--- src/rtl/execute_stage_if.sv ---
// Bundle between the decode/execute latch, the execute stage and the
// execute/memory latch outputs that feed the memory stage.
interface execute_stage_if;
  logic        ihit;
  logic        dhit;
  logic        flush;
  logic [3:0]  ALUOp;
  logic [31:0] portA;
  logic [31:0] portB;
  logic [31:0] storeData;
  logic        dREN;
  logic        dWEN;
  logic        regWr;
  logic [1:0]  regSel;
  logic [4:0]  regDst;
  logic [31:0] nPC;

  logic        busy;
  logic        overflow;
  logic        dREN_next;
  logic        dWEN_next;
  logic        regWr_next;
  logic [1:0]  regSel_next;
  logic [4:0]  regDst_next;
  logic [31:0] nPC_next;
  logic [31:0] ALUOut_next;
  logic [31:0] storeData_next;

  modport master (
    output ihit, dhit, flush, ALUOp, portA, portB, storeData,
           dREN, dWEN, regWr, regSel, regDst, nPC,
    input  busy, overflow, dREN_next, dWEN_next, regWr_next,
           regSel_next, regDst_next, nPC_next, ALUOut_next, storeData_next
  );

  modport slave (
    input  ihit, dhit, flush, ALUOp, portA, portB, storeData,
           dREN, dWEN, regWr, regSel, regDst, nPC,
    output busy, overflow, dREN_next, dWEN_next, regWr_next,
           regSel_next, regDst_next, nPC_next, ALUOut_next, storeData_next
  );
endinterface

--- src/rtl/execute_stage.sv ---
// Execute stage: ALU, 32-iteration shift-add multiplier, and the
// execute/memory pipeline latch with stall and bubble control.
module execute_stage (
  input  logic           CLK,
  input  logic           RST,
  execute_stage_if.slave bus
);

  typedef enum logic [1:0] {
    IDLE = 2'd0,
    MUL  = 2'd1,
    DONE = 2'd2
  } state_t;

  localparam logic [3:0] OP_SLL  = 4'd0;
  localparam logic [3:0] OP_SRL  = 4'd1;
  localparam logic [3:0] OP_ADD  = 4'd2;
  localparam logic [3:0] OP_SUB  = 4'd3;
  localparam logic [3:0] OP_AND  = 4'd4;
  localparam logic [3:0] OP_OR   = 4'd5;
  localparam logic [3:0] OP_XOR  = 4'd6;
  localparam logic [3:0] OP_NOR  = 4'd7;
  localparam logic [3:0] OP_SLT  = 4'd8;
  localparam logic [3:0] OP_SLTU = 4'd9;
  localparam logic [3:0] OP_MUL  = 4'd10;

  state_t      r_state;
  state_t      w_state_next;
  logic [63:0] r_mcand;
  logic [63:0] r_acc;
  logic [31:0] r_mplier;
  logic [4:0]  r_count;

  logic        r_dren;
  logic        r_dwen;
  logic        r_regwr;
  logic [1:0]  r_regsel;
  logic [4:0]  r_regdst;
  logic [31:0] r_npc;
  logic [31:0] r_alu;
  logic [31:0] r_store;

  logic [31:0] w_sum;
  logic [31:0] w_diff;
  logic [31:0] w_alu;
  logic        w_ovf;
  logic        w_start;
  logic        w_load;

  assign w_sum  = bus.portA + bus.portB;
  assign w_diff = bus.portA - bus.portB;

  // Single-cycle ALU result; MUL and unused encodings yield zero here.
  always_comb begin
    w_alu = 32'd0;
    case (bus.ALUOp)
      OP_SLL:  w_alu = bus.portB << bus.portA[4:0];
      OP_SRL:  w_alu = bus.portB >> bus.portA[4:0];
      OP_ADD:  w_alu = w_sum;
      OP_SUB:  w_alu = w_diff;
      OP_AND:  w_alu = bus.portA & bus.portB;
      OP_OR:   w_alu = bus.portA | bus.portB;
      OP_XOR:  w_alu = bus.portA ^ bus.portB;
      OP_NOR:  w_alu = ~(bus.portA | bus.portB);
      OP_SLT:  w_alu = {31'd0, ($signed(bus.portA) < $signed(bus.portB))};
      OP_SLTU: w_alu = {31'd0, (bus.portA < bus.portB)};
      default: w_alu = 32'd0;
    endcase
  end

  // Signed overflow: operands agree in sign (after negating B for SUB) but the result does not.
  always_comb begin
    w_ovf = 1'b0;
    case (bus.ALUOp)
      OP_ADD:  w_ovf = (bus.portA[31] == bus.portB[31]) && (w_sum[31] != bus.portA[31]);
      OP_SUB:  w_ovf = (bus.portA[31] != bus.portB[31]) && (w_diff[31] != bus.portA[31]);
      default: w_ovf = 1'b0;
    endcase
  end

  // Next-state and latch-control decode; flush beats dhit beats ihit.
  always_comb begin
    w_state_next = r_state;
    w_start      = 1'b0;
    w_load       = 1'b0;
    case (r_state)
      IDLE: begin
        if (bus.flush) begin
          w_state_next = IDLE;
        end else if (bus.dhit) begin
          w_state_next = IDLE;
        end else if (bus.ihit) begin
          if (bus.ALUOp == OP_MUL) begin
            w_start      = 1'b1;
            w_state_next = MUL;
          end else begin
            w_load       = 1'b1;
          end
        end else begin
          w_state_next = IDLE;
        end
      end
      MUL: begin
        if (bus.flush) begin
          w_state_next = IDLE;
        end else if (r_count == 5'd31) begin
          w_state_next = DONE;
        end else begin
          w_state_next = MUL;
        end
      end
      DONE: begin
        if (bus.flush) begin
          w_state_next = IDLE;
        end else if (bus.dhit) begin
          w_state_next = DONE;
        end else if (bus.ihit) begin
          w_load       = 1'b1;
          w_state_next = IDLE;
        end else begin
          w_state_next = DONE;
        end
      end
      default: w_state_next = IDLE;
    endcase
  end

  // FSM state register.
  always_ff @(posedge CLK or posedge RST) begin
    if (RST) begin
      r_state <= IDLE;
    end else begin
      r_state <= w_state_next;
    end
  end

  // Shift-add multiplier; it runs every MUL edge independent of ihit/dhit.
  always_ff @(posedge CLK or posedge RST) begin
    if (RST) begin
      r_mcand  <= 64'd0;
      r_mplier <= 32'd0;
      r_acc    <= 64'd0;
      r_count  <= 5'd0;
    end else if (w_start) begin
      r_mcand  <= {32'd0, bus.portA};
      r_mplier <= bus.portB;
      r_acc    <= 64'd0;
      r_count  <= 5'd0;
    end else if (r_state == MUL) begin
      r_acc    <= r_mplier[0] ? (r_acc + r_mcand) : r_acc;
      r_mcand  <= {r_mcand[62:0], 1'b0};
      r_mplier <= {1'b0, r_mplier[31:1]};
      r_count  <= r_count + 5'd1;
    end else begin
      r_mcand  <= r_mcand;
      r_mplier <= r_mplier;
      r_acc    <= r_acc;
      r_count  <= r_count;
    end
  end

  // Execute/memory latch. A MUL start only zeroes the side-effecting controls.
  always_ff @(posedge CLK or posedge RST) begin
    if (RST) begin
      r_dren   <= 1'b0;
      r_dwen   <= 1'b0;
      r_regwr  <= 1'b0;
      r_regsel <= 2'd0;
      r_regdst <= 5'd0;
      r_npc    <= 32'd0;
      r_alu    <= 32'd0;
      r_store  <= 32'd0;
    end else if (bus.flush) begin
      r_dren   <= 1'b0;
      r_dwen   <= 1'b0;
      r_regwr  <= 1'b0;
      r_regsel <= 2'd0;
      r_regdst <= 5'd0;
      r_npc    <= 32'd0;
      r_alu    <= 32'd0;
      r_store  <= 32'd0;
    end else if (bus.dhit) begin
      r_dren   <= 1'b0;
      r_dwen   <= 1'b0;
    end else if (w_start) begin
      r_dren   <= 1'b0;
      r_dwen   <= 1'b0;
      r_regwr  <= 1'b0;
    end else if (w_load) begin
      r_dren   <= bus.dREN;
      r_dwen   <= bus.dWEN;
      r_regwr  <= bus.regWr;
      r_regsel <= bus.regSel;
      r_regdst <= bus.regDst;
      r_npc    <= bus.nPC;
      r_alu    <= (r_state == DONE) ? r_acc[31:0] : w_alu;
      r_store  <= bus.storeData;
    end else begin
      r_dren   <= r_dren;
      r_dwen   <= r_dwen;
    end
  end

  assign bus.busy = ((r_state == IDLE) && bus.ihit && (bus.ALUOp == OP_MUL) && !bus.flush)
                  || (r_state == MUL);
  assign bus.overflow       = w_ovf;
  assign bus.dREN_next      = r_dren;
  assign bus.dWEN_next      = r_dwen;
  assign bus.regWr_next     = r_regwr;
  assign bus.regSel_next    = r_regsel;
  assign bus.regDst_next    = r_regdst;
  assign bus.nPC_next       = r_npc;
  assign bus.ALUOut_next    = r_alu;
  assign bus.storeData_next = r_store;

endmodule

--- src/flat_wrapper.sv ---
// flat-port wrapper written by rule: the top's interface ports become plain ports
module execute_stage_flat 
  (CLK, RST, bus_ihit, bus_dhit, bus_flush, bus_ALUOp, bus_portA, bus_portB, bus_storeData, bus_dREN, bus_dWEN, bus_regWr, bus_regSel, bus_regDst, bus_nPC, bus_busy, bus_overflow, bus_dREN_next, bus_dWEN_next, bus_regWr_next, bus_regSel_next, bus_regDst_next, bus_nPC_next, bus_ALUOut_next, bus_storeData_next);
  execute_stage_if bus_i ();
  input  logic CLK;
  input  logic RST;
  input wire logic [$bits(bus_i.ihit)-1:0] bus_ihit;
  input wire logic [$bits(bus_i.dhit)-1:0] bus_dhit;
  input wire logic [$bits(bus_i.flush)-1:0] bus_flush;
  input wire logic [$bits(bus_i.ALUOp)-1:0] bus_ALUOp;
  input wire logic [$bits(bus_i.portA)-1:0] bus_portA;
  input wire logic [$bits(bus_i.portB)-1:0] bus_portB;
  input wire logic [$bits(bus_i.storeData)-1:0] bus_storeData;
  input wire logic [$bits(bus_i.dREN)-1:0] bus_dREN;
  input wire logic [$bits(bus_i.dWEN)-1:0] bus_dWEN;
  input wire logic [$bits(bus_i.regWr)-1:0] bus_regWr;
  input wire logic [$bits(bus_i.regSel)-1:0] bus_regSel;
  input wire logic [$bits(bus_i.regDst)-1:0] bus_regDst;
  input wire logic [$bits(bus_i.nPC)-1:0] bus_nPC;
  output wire logic [$bits(bus_i.busy)-1:0] bus_busy;
  output wire logic [$bits(bus_i.overflow)-1:0] bus_overflow;
  output wire logic [$bits(bus_i.dREN_next)-1:0] bus_dREN_next;
  output wire logic [$bits(bus_i.dWEN_next)-1:0] bus_dWEN_next;
  output wire logic [$bits(bus_i.regWr_next)-1:0] bus_regWr_next;
  output wire logic [$bits(bus_i.regSel_next)-1:0] bus_regSel_next;
  output wire logic [$bits(bus_i.regDst_next)-1:0] bus_regDst_next;
  output wire logic [$bits(bus_i.nPC_next)-1:0] bus_nPC_next;
  output wire logic [$bits(bus_i.ALUOut_next)-1:0] bus_ALUOut_next;
  output wire logic [$bits(bus_i.storeData_next)-1:0] bus_storeData_next;
  assign bus_i.ihit = bus_ihit;
  assign bus_i.dhit = bus_dhit;
  assign bus_i.flush = bus_flush;
  assign bus_i.ALUOp = bus_ALUOp;
  assign bus_i.portA = bus_portA;
  assign bus_i.portB = bus_portB;
  assign bus_i.storeData = bus_storeData;
  assign bus_i.dREN = bus_dREN;
  assign bus_i.dWEN = bus_dWEN;
  assign bus_i.regWr = bus_regWr;
  assign bus_i.regSel = bus_regSel;
  assign bus_i.regDst = bus_regDst;
  assign bus_i.nPC = bus_nPC;
  assign bus_busy = bus_i.busy;
  assign bus_overflow = bus_i.overflow;
  assign bus_dREN_next = bus_i.dREN_next;
  assign bus_dWEN_next = bus_i.dWEN_next;
  assign bus_regWr_next = bus_i.regWr_next;
  assign bus_regSel_next = bus_i.regSel_next;
  assign bus_regDst_next = bus_i.regDst_next;
  assign bus_nPC_next = bus_i.nPC_next;
  assign bus_ALUOut_next = bus_i.ALUOut_next;
  assign bus_storeData_next = bus_i.storeData_next;
  execute_stage u_core (.CLK(CLK), .RST(RST), .bus(bus_i));
endmodule
--- config.mk ---
export PLATFORM = ihp-sg13g2
export DESIGN_NAME = execute_stage_flat
export DESIGN_NICKNAME = d
export VERILOG_FILES = /design/src/rtl/execute_stage_if.sv /design/src/rtl/execute_stage.sv /design/src/flat_wrapper.sv
export SDC_FILE = /design/constraint.sdc
export NUM_CORES = 1
export LEC_CHECK = 0
export ABC_AREA = 1
export BUFFER_PORTS_ARGS = -buffer_cell sg13g2_buf_1
export CAP_MARGIN = 15
export CORE_MARGIN = 20
export CORE_UTILIZATION = 60
export DETAILED_ROUTE_END_ITERATION = 10
export GPL_ROUTABILITY_DRIVEN = 0
export GPL_TIMING_DRIVEN = 0
export PLACE_DENSITY = 0.83
export SLEW_MARGIN = 20
export SYNTH_ARGS = -nofsm -noshare
export SYNTH_HDL_FRONTEND = slang
export SYNTH_SLANG_ARGS = --single-unit
export TNS_END_PERCENT = 50
--- constraint.sdc ---
create_clock -name CLK -period 5.6 [get_ports CLK]
set_input_delay 1.12 -clock CLK [delete_from_list [all_inputs] [get_ports CLK]]
set_output_delay 1.12 -clock CLK [all_outputs]
set_load 0.01 [all_outputs]
--- ihp-sg13g2_excerpts/config.mk ---
# From ihp-sg13g2/config.mk (excerpt)
# A value set with ?= is a default, which the design's own settings replace.
export DONT_USE_CELLS += \
sg13g2_lgcp_1 \
sg13g2_sighold \
sg13g2_slgcp_1 \
sg13g2_dfrbp_2
export MIN_ROUTING_LAYER    ?= Metal2
export MAX_ROUTING_LAYER    ?= Metal5
--- ihp-sg13g2_excerpts/tech.lef ---
# From ihp-sg13g2/lef/sg13g2_tech.lef (excerpt)
LAYER Metal2
  TYPE ROUTING ;
  DIRECTION VERTICAL ;
  PITCH 0.48 ;
  WIDTH 0.20 ;
END Metal2
LAYER Metal3
  TYPE ROUTING ;
  DIRECTION HORIZONTAL ;
  PITCH 0.42 ;
  WIDTH 0.20 ;
END Metal3
LAYER Metal4
  TYPE ROUTING ;
  DIRECTION VERTICAL ;
  PITCH 0.48 ;
  WIDTH 0.20 ;
END Metal4
LAYER Metal5
  TYPE ROUTING ;
  DIRECTION HORIZONTAL ;
  PITCH 0.42 ;
  WIDTH 0.20 ;
END Metal5
# From ihp-sg13g2/lef/sg13g2_stdcell.lef (excerpt)
SITE CoreSite
  CLASS CORE ;
  SIZE 0.48 BY 3.78 ;
END CoreSite
--- ihp-sg13g2_excerpts/setRC.tcl ---
# From ihp-sg13g2/setRC.tcl (excerpt)
# kohm/um and pF/um, for estimates until the routed wires are extracted.
set_layer_rc -layer Metal2 -resistance 2.53519E-03 -capacitance 1.69121E-04
set_layer_rc -layer Metal3 -resistance 1.54329E-03 -capacitance 1.82832E-04
set_layer_rc -layer Metal4 -resistance 6.31424E-04 -capacitance 1.66454E-04
set_layer_rc -layer Metal5 -resistance 6.84051E-04 -capacitance 8.57431E-05
set_wire_rc -signal -resistance 2.07259E-03 -capacitance 1.73072E-04
set_wire_rc -clock -resistance 2.48603E-03 -capacitance 1.44812E-04
--- ihp-sg13g2_excerpts/cells.lib ---
/* Parts of the Liberty data used for synthesis and timing (excerpt, values as in the source).
   Cells: for some kinds of gate, the type with the most total area after synthesis of run 1. It
   also covers part of the worst setup path after synthesis of run 1. Some of that path's arcs have
   their delay table, with only the index points near the path's slews and loads. Where several
   tables fit an arc's edges, the slowest sets its delay; tables that set no delay on this path are
   left out. Everything else is left out. */
/* ihp-sg13g2/lib/sg13g2_stdcell_typ_1p20V_25C.lib */
library (sg13g2_stdcell_typ_1p20V_25C) {
  delay_model : table_lookup;
  capacitive_load_unit (1,pf);
  leakage_power_unit : "1pW";
  time_unit : "1ns";
  voltage_unit : "1V";
  nom_temperature : 25;
  nom_voltage : 1.2;
  operating_conditions (sg13g2_stdcell_typ_1p20V_25C) {
    process : 1;
    temperature : 25;
    voltage : 1.2;
  }
  lu_table_template (TIMING_DELAY_7x7ds1) {
    variable_1 : input_net_transition;
    variable_2 : total_output_net_capacitance;
  }
  cell (sg13g2_a21oi_1) {
    area : 9.072;
    pin (Y) {
      direction : "output";
      function : "!((A1*A2)+B1)";
      max_capacitance : 0.3;
      timing () {
        related_pin : "A1";
        timing_sense : negative_unate;
        timing_type : combinational;
        cell_rise (TIMING_DELAY_7x7ds1) {
          index_1 ("0.0186, 0.0966");
          index_2 ("0.001, 0.0234");
          values ( \
            "0.0469102, 0.178703", \
            "0.0726478, 0.211162" \
          );
        }
      }
    }
    pin (A1) {
      direction : "input";
      capacitance : 0.00301392;
    }
    pin (A2) {
      direction : "input";
      capacitance : 0.00304949;
    }
    pin (B1) {
      direction : "input";
      capacitance : 0.00287829;
    }
  }
  cell (sg13g2_buf_16) {
    area : 45.36;
    pin (X) {
      direction : "output";
      function : "A";
      max_capacitance : 4.8;
      timing () {
        related_pin : "A";
        timing_sense : positive_unate;
        timing_type : combinational;
        cell_fall (TIMING_DELAY_7x7ds1) {
          index_1 ("0.0186, 0.0966");
          index_2 ("0.001, 0.3744");
          values ( \
            "0.0631229, 0.12956", \
            "0.100157, 0.167888" \
          );
        }
      }
    }
    pin (A) {
      direction : "input";
      capacitance : 0.0170499;
    }
  }
  cell (sg13g2_dfrbpq_1) {
    area : 48.9888;
    cell_leakage_power : 510.516;
    pin (Q) {
      direction : "output";
      function : "IQ";
      max_capacitance : 0.3;
    }
    pin (CLK) {
      direction : "input";
      capacitance : 0.00276968;
    }
    pin (D) {
      direction : "input";
      capacitance : 0.00141962;
    }
    pin (RESET_B) {
      direction : "input";
      capacitance : 0.00508666;
    }
    ff (IQ,IQN) {
      clear : "RESET_B'";
      clocked_on : "CLK";
      next_state : "D";
    }
  }
  cell (sg13g2_inv_16) {
    area : 34.4736;
    pin (Y) {
      direction : "output";
      function : "!(A)";
      max_capacitance : 4.8;
      timing () {
        related_pin : "A";
        timing_sense : negative_unate;
        timing_type : combinational;
        cell_rise (TIMING_DELAY_7x7ds1) {
          index_1 ("0.0186, 0.0966");
          index_2 ("0.001, 0.3744, 0.624");
          values ( \
            "0.0190126, 0.0883984, 0.131994", \
            "0.0333817, 0.130561, 0.175759" \
          );
        }
      }
    }
    pin (A) {
      direction : "input";
      capacitance : 0.0435406;
    }
  }
  cell (sg13g2_nand2_1) {
    area : 7.2576;
    cell_leakage_power : 81.2456;
    pin (Y) {
      direction : "output";
      function : "!(A*B)";
      max_capacitance : 0.3;
    }
    pin (A) {
      direction : "input";
      capacitance : 0.00288593;
    }
    pin (B) {
      direction : "input";
      capacitance : 0.00297812;
    }
  }
  cell (sg13g2_nand2_2) {
    area : 10.8864;
    pin (Y) {
      direction : "output";
      function : "!(A*B)";
      max_capacitance : 0.6;
      timing () {
        related_pin : "A";
        timing_sense : negative_unate;
        timing_type : combinational;
        cell_rise (TIMING_DELAY_7x7ds1) {
          index_1 ("0.0186, 0.0966");
          index_2 ("0.001, 0.0468");
          values ( \
            "0.0204448, 0.0866931", \
            "0.0389719, 0.129352" \
          );
        }
      }
    }
    pin (A) {
      direction : "input";
      capacitance : 0.00559162;
    }
    pin (B) {
      direction : "input";
      capacitance : 0.00571313;
    }
  }
  cell (sg13g2_o21ai_1) {
    area : 9.072;
    cell_leakage_power : 126.64;
    pin (Y) {
      direction : "output";
      function : "!((A1+A2)*B1)";
      max_capacitance : 0.3;
      timing () {
        related_pin : "B1";
        timing_sense : negative_unate;
        timing_type : combinational;
        when : "(!A1 * A2)";
        cell_rise (TIMING_DELAY_7x7ds1) {
          index_1 ("0.0186, 0.0966, 0.174");
          index_2 ("0.001, 0.0234");
          values ( \
            "0.0262113, 0.103863", \
            "0.049992, 0.147256", \
            "0.0625123, 0.18345" \
          );
        }
      }
    }
    pin (A1) {
      direction : "input";
      capacitance : 0.00337155;
    }
    pin (A2) {
      direction : "input";
      capacitance : 0.0033406;
    }
    pin (B1) {
      direction : "input";
      capacitance : 0.00320963;
    }
  }
}
## Cells and area after synthesis of run 1, for the excerpt's cell types

Instances and area:

| library cell | count | total area (µm²) |
|---|---|---|
| dfrbpq_1 | 209 | 10,238.7 |
| nand2_1 | 384 | 2,786.9 |
| o21ai_1 | 308 | 2,794.2 |
| a21oi_1 | 245 | 2,222.6 |
| nand2_2 | 74 | 805.6 |
| buf_16 | 17 | 771.1 |
| inv_16 | 2 | 68.9 |
| other types (31) | 1,326 | 11,849.5 |
| all cells | 2,565 | 31,537.6 |

## Worst setup path after synthesis of run 1, arc by arc

Ideal clock, no wire load.

| launch | value |
|---|---|
| kind | input to output |
| arrival at the input port | 1.1200 ns |

Arc by arc:

| library cell | pins | transitions | slew at the input (ns) | fanout | load (pF) | cell delay (ns) |
|---|---|---|---|---|---|---|
| buf_16 | A to X | fall to fall | 0.0000 | 10 | 0.1109 | 0.0738 |
| inv_16 | A to Y | fall to rise | 0.0359 | 9 | 0.0455 | 0.0312 |
| nand3_1 | A to Y | rise to fall | 0.0236 | 2 | 0.0083 | 0.0903 |
| nand2_2 | A to Y | fall to rise | 0.0924 | 3 | 0.0088 | 0.0531 |
| nand3_1 | A to Y | rise to fall | 0.0421 | 2 | 0.0057 | 0.0808 |
| nand3_1 | A to Y | fall to rise | 0.0746 | 2 | 0.0086 | 0.0689 |
| nand2_2 | A to Y | rise to fall | 0.0590 | 1 | 0.0055 | 0.0495 |
| nand2_2 | A to Y | fall to rise | 0.0364 | 3 | 0.0115 | 0.0412 |
| nand2_2 | A to Y | rise to fall | 0.0404 | 1 | 0.0055 | 0.0441 |
| nand2_2 | A to Y | fall to rise | 0.0331 | 3 | 0.0115 | 0.0401 |
| nand2_2 | A to Y | rise to fall | 0.0384 | 1 | 0.0055 | 0.0435 |
| nand2_2 | A to Y | fall to rise | 0.0327 | 3 | 0.0115 | 0.0400 |
| [... 36 more ...] | -- | -- | -- | -- | -- | -- |
| nand2_2 | A to Y | rise to fall | 0.0516 | 2 | 0.0083 | 0.0542 |
| nand2_2 | A to Y | fall to rise | 0.0429 | 3 | 0.0088 | 0.0387 |
| nand2_1 | A to Y | rise to fall | 0.0393 | 1 | 0.0055 | 0.0561 |
| nand2_2 | A to Y | fall to rise | 0.0469 | 3 | 0.0088 | 0.0399 |
| nand2_1 | A to Y | rise to fall | 0.0437 | 2 | 0.0083 | 0.0703 |
| nand2_2 | A to Y | fall to rise | 0.0626 | 4 | 0.0146 | 0.0547 |
| nand2_1 | A to Y | rise to fall | 0.0476 | 2 | 0.0083 | 0.0717 |
| nand2_2 | A to Y | fall to rise | 0.0633 | 1 | 0.0029 | 0.0344 |
| nand2_1 | A to Y | rise to fall | 0.0254 | 3 | 0.0092 | 0.0670 |
| a21oi_1 | A1 to Y | fall to rise | 0.0656 | 1 | 0.0033 | 0.0764 |
| o21ai_1 | B1 to Y | rise to fall | 0.0594 | 1 | 0.0031 | 0.0513 |
| o21ai_1 | B1 to Y | fall to rise | 0.0422 | 1 | 0.0100 | 0.0670 |

| end of the path | value |
|---|---|
| arrival | 4.1359 ns |
| required time | 4.4800 ns |
| slack | 0.3441 ns |

==> impl_metrics.tcl, run 1 <==
set metrics [dict create \
    cts_made_buffers 32 \
    p_leak_uw 1.17 \
    fin_ws_ps -419 \
    grtUsageTotal_pct 17.0 \
    dpl.hpwl_um 80200 \
    area_delta_synth_final_pct 14.0 \
    finalMaxSlewViolations 0 \
    io_buffers 198 \
    fp.dieW_um 269 \
    slew_headroom_pct 78.1 \
    worstMarginPinSlew_ps 549 \
    power_density_nw_per_um2 146 \
    synth_area_leaders "dfrbpq_1, o21ai_1, nand2_1" \
    hold_viol_final 0 \
    setup_viol_count_final 1 \
    top_usage_layer "Metal2" \
    yosysMostFrequentCell "nand2_1" \
    root_buffer "buf_8" \
    crit_type "in -> out" \
    antenna_found_initial 0 \
    clock_latency_ps 320 \
    coreArea_um2 51100 \
    min_delay_path_depth 2 \
    rsz0062_at_grt "true" \
    grtUsagemetal2_pct 38.7 \
    drv_fanout 0 \
    overflow 0 \
    hp-start "u_core.bus.ALUOut_next[12]" \
    crit_top_cell "nand3_1" \
    cp_max_fo 8 \
    dieArea_um2 72500 \
    metal4_usage_pct 4.02 \
    worst-endpoint-arrival_ps 4900 \
    yosys-top-cells-count "nand2_1, inv_1, o21ai_1" \
    yosysTopAreaCellShare_pct 32.5 \
    r2r-end "u_core.r_acc[31]" \
    grt_pass1_wl_um 141000 \
    firstDrtPassIters 5 \
    placed_area_um2 34200 \
    drc 0 \
    synth_cell_type_count 38 \
    r2r-start "u_core.r_mcand[1]" \
    cts_sinks 209 \
    worst-path-buf-inv 5 \
    die_y_um 269 \
    nets 3140 \
    synth_cells 2565 \
    ys_seq_elements 209 \
    grt_max_degree 9 \
    antennaDiodeCount 0 \
    synthFlopType "dfrbpq_1" \
    synth_area_um2 31500 \
    drtAntennaViolNets 0 \
    clkTransAtPathRegs_ps 30 \
    cts-hold-fix-buffers 0 \
    grt_pass1_vias 18671 \
    fin_skew_ps 22.2 \
    r2r_slack_ps 1420 \
    use_metal3_pct 26.8 \
    hold_ws_ps 293 \
    wirelength_um 97500 \
    max_stage_delay_ps 210 \
    via_per_inst 6.81 \
    cp-end-kind "output pin" \
    status "complete, but fails checks" \
    num_io_pins 255 \
    violations "setup timing" \
    ir_worst_vdd_mv 2.76 \
    placementRows 59 \
    postSynthNetCount 2712 \
    reg2regPathDepth 37 \
    timing.final.crit_share_pct 107 \
    htree_levels 2 \
    final_area_um2 35900 \
    ys_seq_area_share_pct 32.5 \
    maxCapViolCount 0 \
    start_kind "input port" \
    syn_avg_cell_area_um2 12.3 \
    holdCritPathClass "reg -> reg" \
    crit_required_ps 4480 \
    cp_top_family "compound AO/OA/AOI/OAI gates" \
    vias 20383 \
    holdPathEnd "u_core.bus.ALUOut_next[12]" \
    first_iter_violations 2055 \
    drive_gt1_share_pct 8.58 \
    startpoint "bus_portA[1]" \
    post-route-min-period_ps 6020 \
    tritoncts "built" \
    max_freq_mhz 166 \
    yosys.area.top_type "dfrbpq_1" \
    tap_cells 0 \
    yosysWarnings 1 \
    start_util_pct 61.8 \
    slowest_stage "o21ai_1" \
    fillers 2580 \
    clk_path_buf_depth 3 \
    drt-wirelength-per-cell_um 32.6 \
]
## state kept, by name, summed over array words and instances, names as in the netlist, 5 cells and up
register                   count
u_core.bus.regDst_next         5
u_core.r_count                 5
u_core.bus.ALUOut_next        32
u_core.bus.nPC_next           32
u_core.r_mplier               32
u_core.r_mcand                32
u_core.r_acc                  32
u_core.bus.storeData_next     32
## area by class of cell
| type | count | area, um2 | share of cell area, % |
|---|---|---|---|
| Clock inverter | 1 | 5.44 | 0.0151 |
| Multi-Input combinational cell | 1787 | 16400 | 45.6 |
| Buffer | 187 | 2680 | 7.47 |
| Inverter | 382 | 2270 | 6.31 |
| Clock buffer | 34 | 1430 | 3.99 |
| Timing Repair Buffer | 394 | 2920 | 8.12 |
| Sequential cell | 209 | 10200 | 28.5 |
## where the power goes
part / internal [uW] / switching, uW
Sequential: 2480 / 156
Combinational: 534 / 829
Clock: 814 / 454
Total: 3820 / 1440
## stage by stage
step	TNS (ps)	utilization, %	total power [uW]	std cells	worst slack [ps]
6_report	-419	70.4	5260	2994	-419
5_1_grt	-671	70.4	5450	2994	-671
4_1_cts	-527	69.8	5200	2963	-527
3_5_place_dp	-988	66.9	3940	2927	-988
3_3_place_gp	-130610	64.6	3870	2763	-781
2_1_floorplan	0	-	3580	2565	344
## routing by layer
layer / vias up / wire [um]
Metal3: 1597 / 42600
Metal2: 9293 / 40800
Metal1: 9388 / -
Metal5: - / 704
Metal4: 105 / 13400
## worst max-delay path by stage
stage,endpoint,slack [ps],depth (start not counted)
floorplan,bus_overflow,340,60
global placement,u_core.r_mplier[8],-780,2
detailed placement,bus_overflow,-990,63
CTS,bus_overflow,-530,40
global route,bus_overflow,-670,64
finish,bus_overflow,-420,40
## worst register-to-register path: cells and delay by family (launching register included)
kind | cells | stage delay (ps)
simple gates | 24 | 2050
compound gates | 12 | 1620
flops | 1 | 200
xor+xnor | 1 | 180
## cell families after synthesis
kind of cell	share of synthesized area (%)
xor gates and xnor gates	0.782
AOI/OAI and AO/OA	19.9
and+or+nand+nor	28.1
DFF	32.5
muxes	3.06
buffers and inverters	15.7
## timing repair
item	CTS	global route
setup endpoints to repair	1	1
resized for setup	12	13
pin swaps	1	14
setup buffers	1	31
## cell usage in the layout, fill, tap and decap left out, drive strengths merged
| cell | n |
|---|---|
| buf | 614 |
| nand2 | 458 |
| inv | 383 |
| o21ai | 308 |
| a21oi | 258 |
| nor2 | 250 |
| dfrbpq | 209 |
| nand3 | 154 |
| nand2b | 91 |
| a22oi | 57 |
| mux2 | 53 |
| nor3 | 29 |
| a221oi | 25 |
| nor2b | 22 |
| nand4 | 19 |
| nand3b | 16 |
| nor4 | 15 |
| xnor2 | 14 |
| a21o | 8 |
| and2 | 5 |
| xor2 | 3 |
| dlygate4sd2 | 1 |
| and4 | 1 |
| and3 | 1 |
Note: power is estimated with default switching activity, not from simulation.
==> inputs of run 2 (changes only) <==
--- a/config.mk
+++ b/config.mk
@@ -14,6 +14,8 @@
 export GPL_ROUTABILITY_DRIVEN = 0
 export GPL_TIMING_DRIVEN = 0
 export PLACE_DENSITY = 0.83
+export RECOVER_POWER = 25
+export SKIP_LAST_GASP = 1
 export SLEW_MARGIN = 20
 export SYNTH_ARGS = -nofsm -noshare
 export SYNTH_HDL_FRONTEND = slang
==> run 2 against run 1 <==
Effect of this change:
- sequential power about the same
- the flow still finishes with violations (setup timing)
- register-to-register slack barely moved
- routed wire length rose by 0.11%
- combinational power about the same
- worst hold slack barely moved
- largest power group unchanged
==> impl_metrics.tcl, run 2 (synthesis results as in run 1) <==
set metrics [dict create \
    worstMarginPinSlew_ps 579 \
    slowest_stage "o21ai_1" \
    vias 20559 \
    holdPathEnd "u_core.bus.ALUOut_next[12]" \
    hp-start "u_core.bus.ALUOut_next[12]" \
    grt_max_degree 9 \
    num_io_pins 255 \
    first_iter_violations 2017 \
    area_delta_synth_final_pct 14.0 \
    drtAntennaViolNets 0 \
    hold_viol_final 0 \
    wirelength_um 97600 \
    nets 3140 \
    r2r-end "u_core.r_acc[31]" \
    dieArea_um2 72500 \
    power_density_nw_per_um2 146 \
    reg2regPathDepth 37 \
    tritoncts "built" \
    fin_skew_ps 21.9 \
    clk_path_buf_depth 3 \
    dpl.hpwl_um 80200 \
    slew_headroom_pct 76.9 \
    start_util_pct 61.8 \
    crit_top_cell "nand3_1" \
    cp-end-kind "output pin" \
    start_kind "input port" \
    fin_ws_ps -415 \
    drv_fanout 0 \
    clock_latency_ps 320 \
    max_stage_delay_ps 210 \
    violations "setup timing" \
    firstDrtPassIters 7 \
    grt_pass1_wl_um 141000 \
    placementRows 59 \
    via_per_inst 6.87 \
    htree_levels 2 \
    tns_ps -415 \
    holdCritPathClass "reg -> reg" \
    min_delay_path_depth 2 \
    pre_cts_ws_ps -988 \
    drive_gt1_share_pct 8.58 \
    rsz0062_at_grt "true" \
    cp_max_fo 8 \
    max_freq_mhz 166 \
    root_buffer "buf_8" \
    clkTransAtPathRegs_ps 30 \
    overflow 0 \
    cts-hold-fix-buffers 0 \
    drc 0 \
    timing.final.crit_share_pct 107 \
    hold_ws_ps 293 \
    ir_worst_vdd_mv 2.78 \
    status "complete, but fails checks" \
    power_uw 5270 \
    worst-endpoint-arrival_ps 4890 \
    drt-wirelength-per-cell_um 32.6 \
    io_buffers 198 \
    maxCapViolCount 0 \
    r2r_slack_ps 1420 \
    cts_made_buffers 32 \
    r2r-start "u_core.r_mcand[1]" \
    setup_viol_count_final 1 \
    final_cell_mix "buf_1, nand2_1, inv_1" \
    fp.dieW_um 269 \
    crit_required_ps 4480 \
    cts_sinks 209 \
    grtUsageTotal_pct 17.0 \
    die_y_um 269 \
    crit_type "in -> out" \
    tap_cells 0 \
    grt_pass1_vias 18662 \
    post-route-min-period_ps 6010 \
    antenna_found_initial 0 \
    finalMaxSlewViolations 0 \
    final_common_cell "buf_1" \
    coreArea_um2 51100 \
    p_leak_uw 1.17 \
    antennaDiodeCount 0 \
]
## run 2: cell counts in the layout (fill, tap and decap cells not counted)
Identical to the previous run, type by type.
## run 2: layout make-up
type	count	area [um2]
Sequential cell	209	10200
Buffer	187	2680
Multi-Input combinational cell	1787	16400
Clock buffer	34	1430
Clock inverter	1	5.44
Inverter	382	2270
Timing Repair Buffer	394	2920
Fill cell	2579	15100
## run 2: per-layer routing
metal | track usage (%) | routed length [um]
Metal5 | 0.0568 | 805
Metal4 | 4.02 | 13400
Metal3 | 26.8 | 42400
Metal2 | 38.7 | 40900
## run 2: worst max path at each step
stage | start | endpoint | depth (start not counted)
2_1_floorplan | bus_portA[1] | bus_overflow | 60
3_3_place_gp | RST | u_core.r_mplier[8] | 2
3_5_place_dp | bus_portA[1] | bus_overflow | 63
4_1_cts | bus_portA[1] | bus_overflow | 63
5_1_grt | bus_portA[2] | bus_overflow | 64
6_report | bus_portA[1] | bus_overflow | 40
## run 2: per-stage QoR
stage          cell area, um2  cells  util (%)
6_report                35900   2994      70.4
5_1_grt                 35900   2994      70.4
3_3_place_gp            33000   2763      64.6
4_1_cts                 35600   2963      69.8
3_5_place_dp            34200   2927      66.9
2_1_floorplan           31500   2565         -
## run 2: where the power goes
part	internal, uW	switching, uW	total (uW)
clock network	814	454	1270
registers	2480	155	2630
logic	534	830	1360
## run 2: worst max-delay path: cells and delay by family
| kind | cells | cell delay, ps |
|---|---|---|
| buffers and inverters | 5 | 400 |
| and+or+nand+nor | 21 | 1540 |
| AOI/OAI and AO/OA | 14 | 1800 |
## run 2: repair_timing
item | CTS | global route
gates resized for setup | 7 | 18
setup buffers | 1 | 31
endpoints found under the setup margin | 1 | 1
pin swaps | 1 | 14
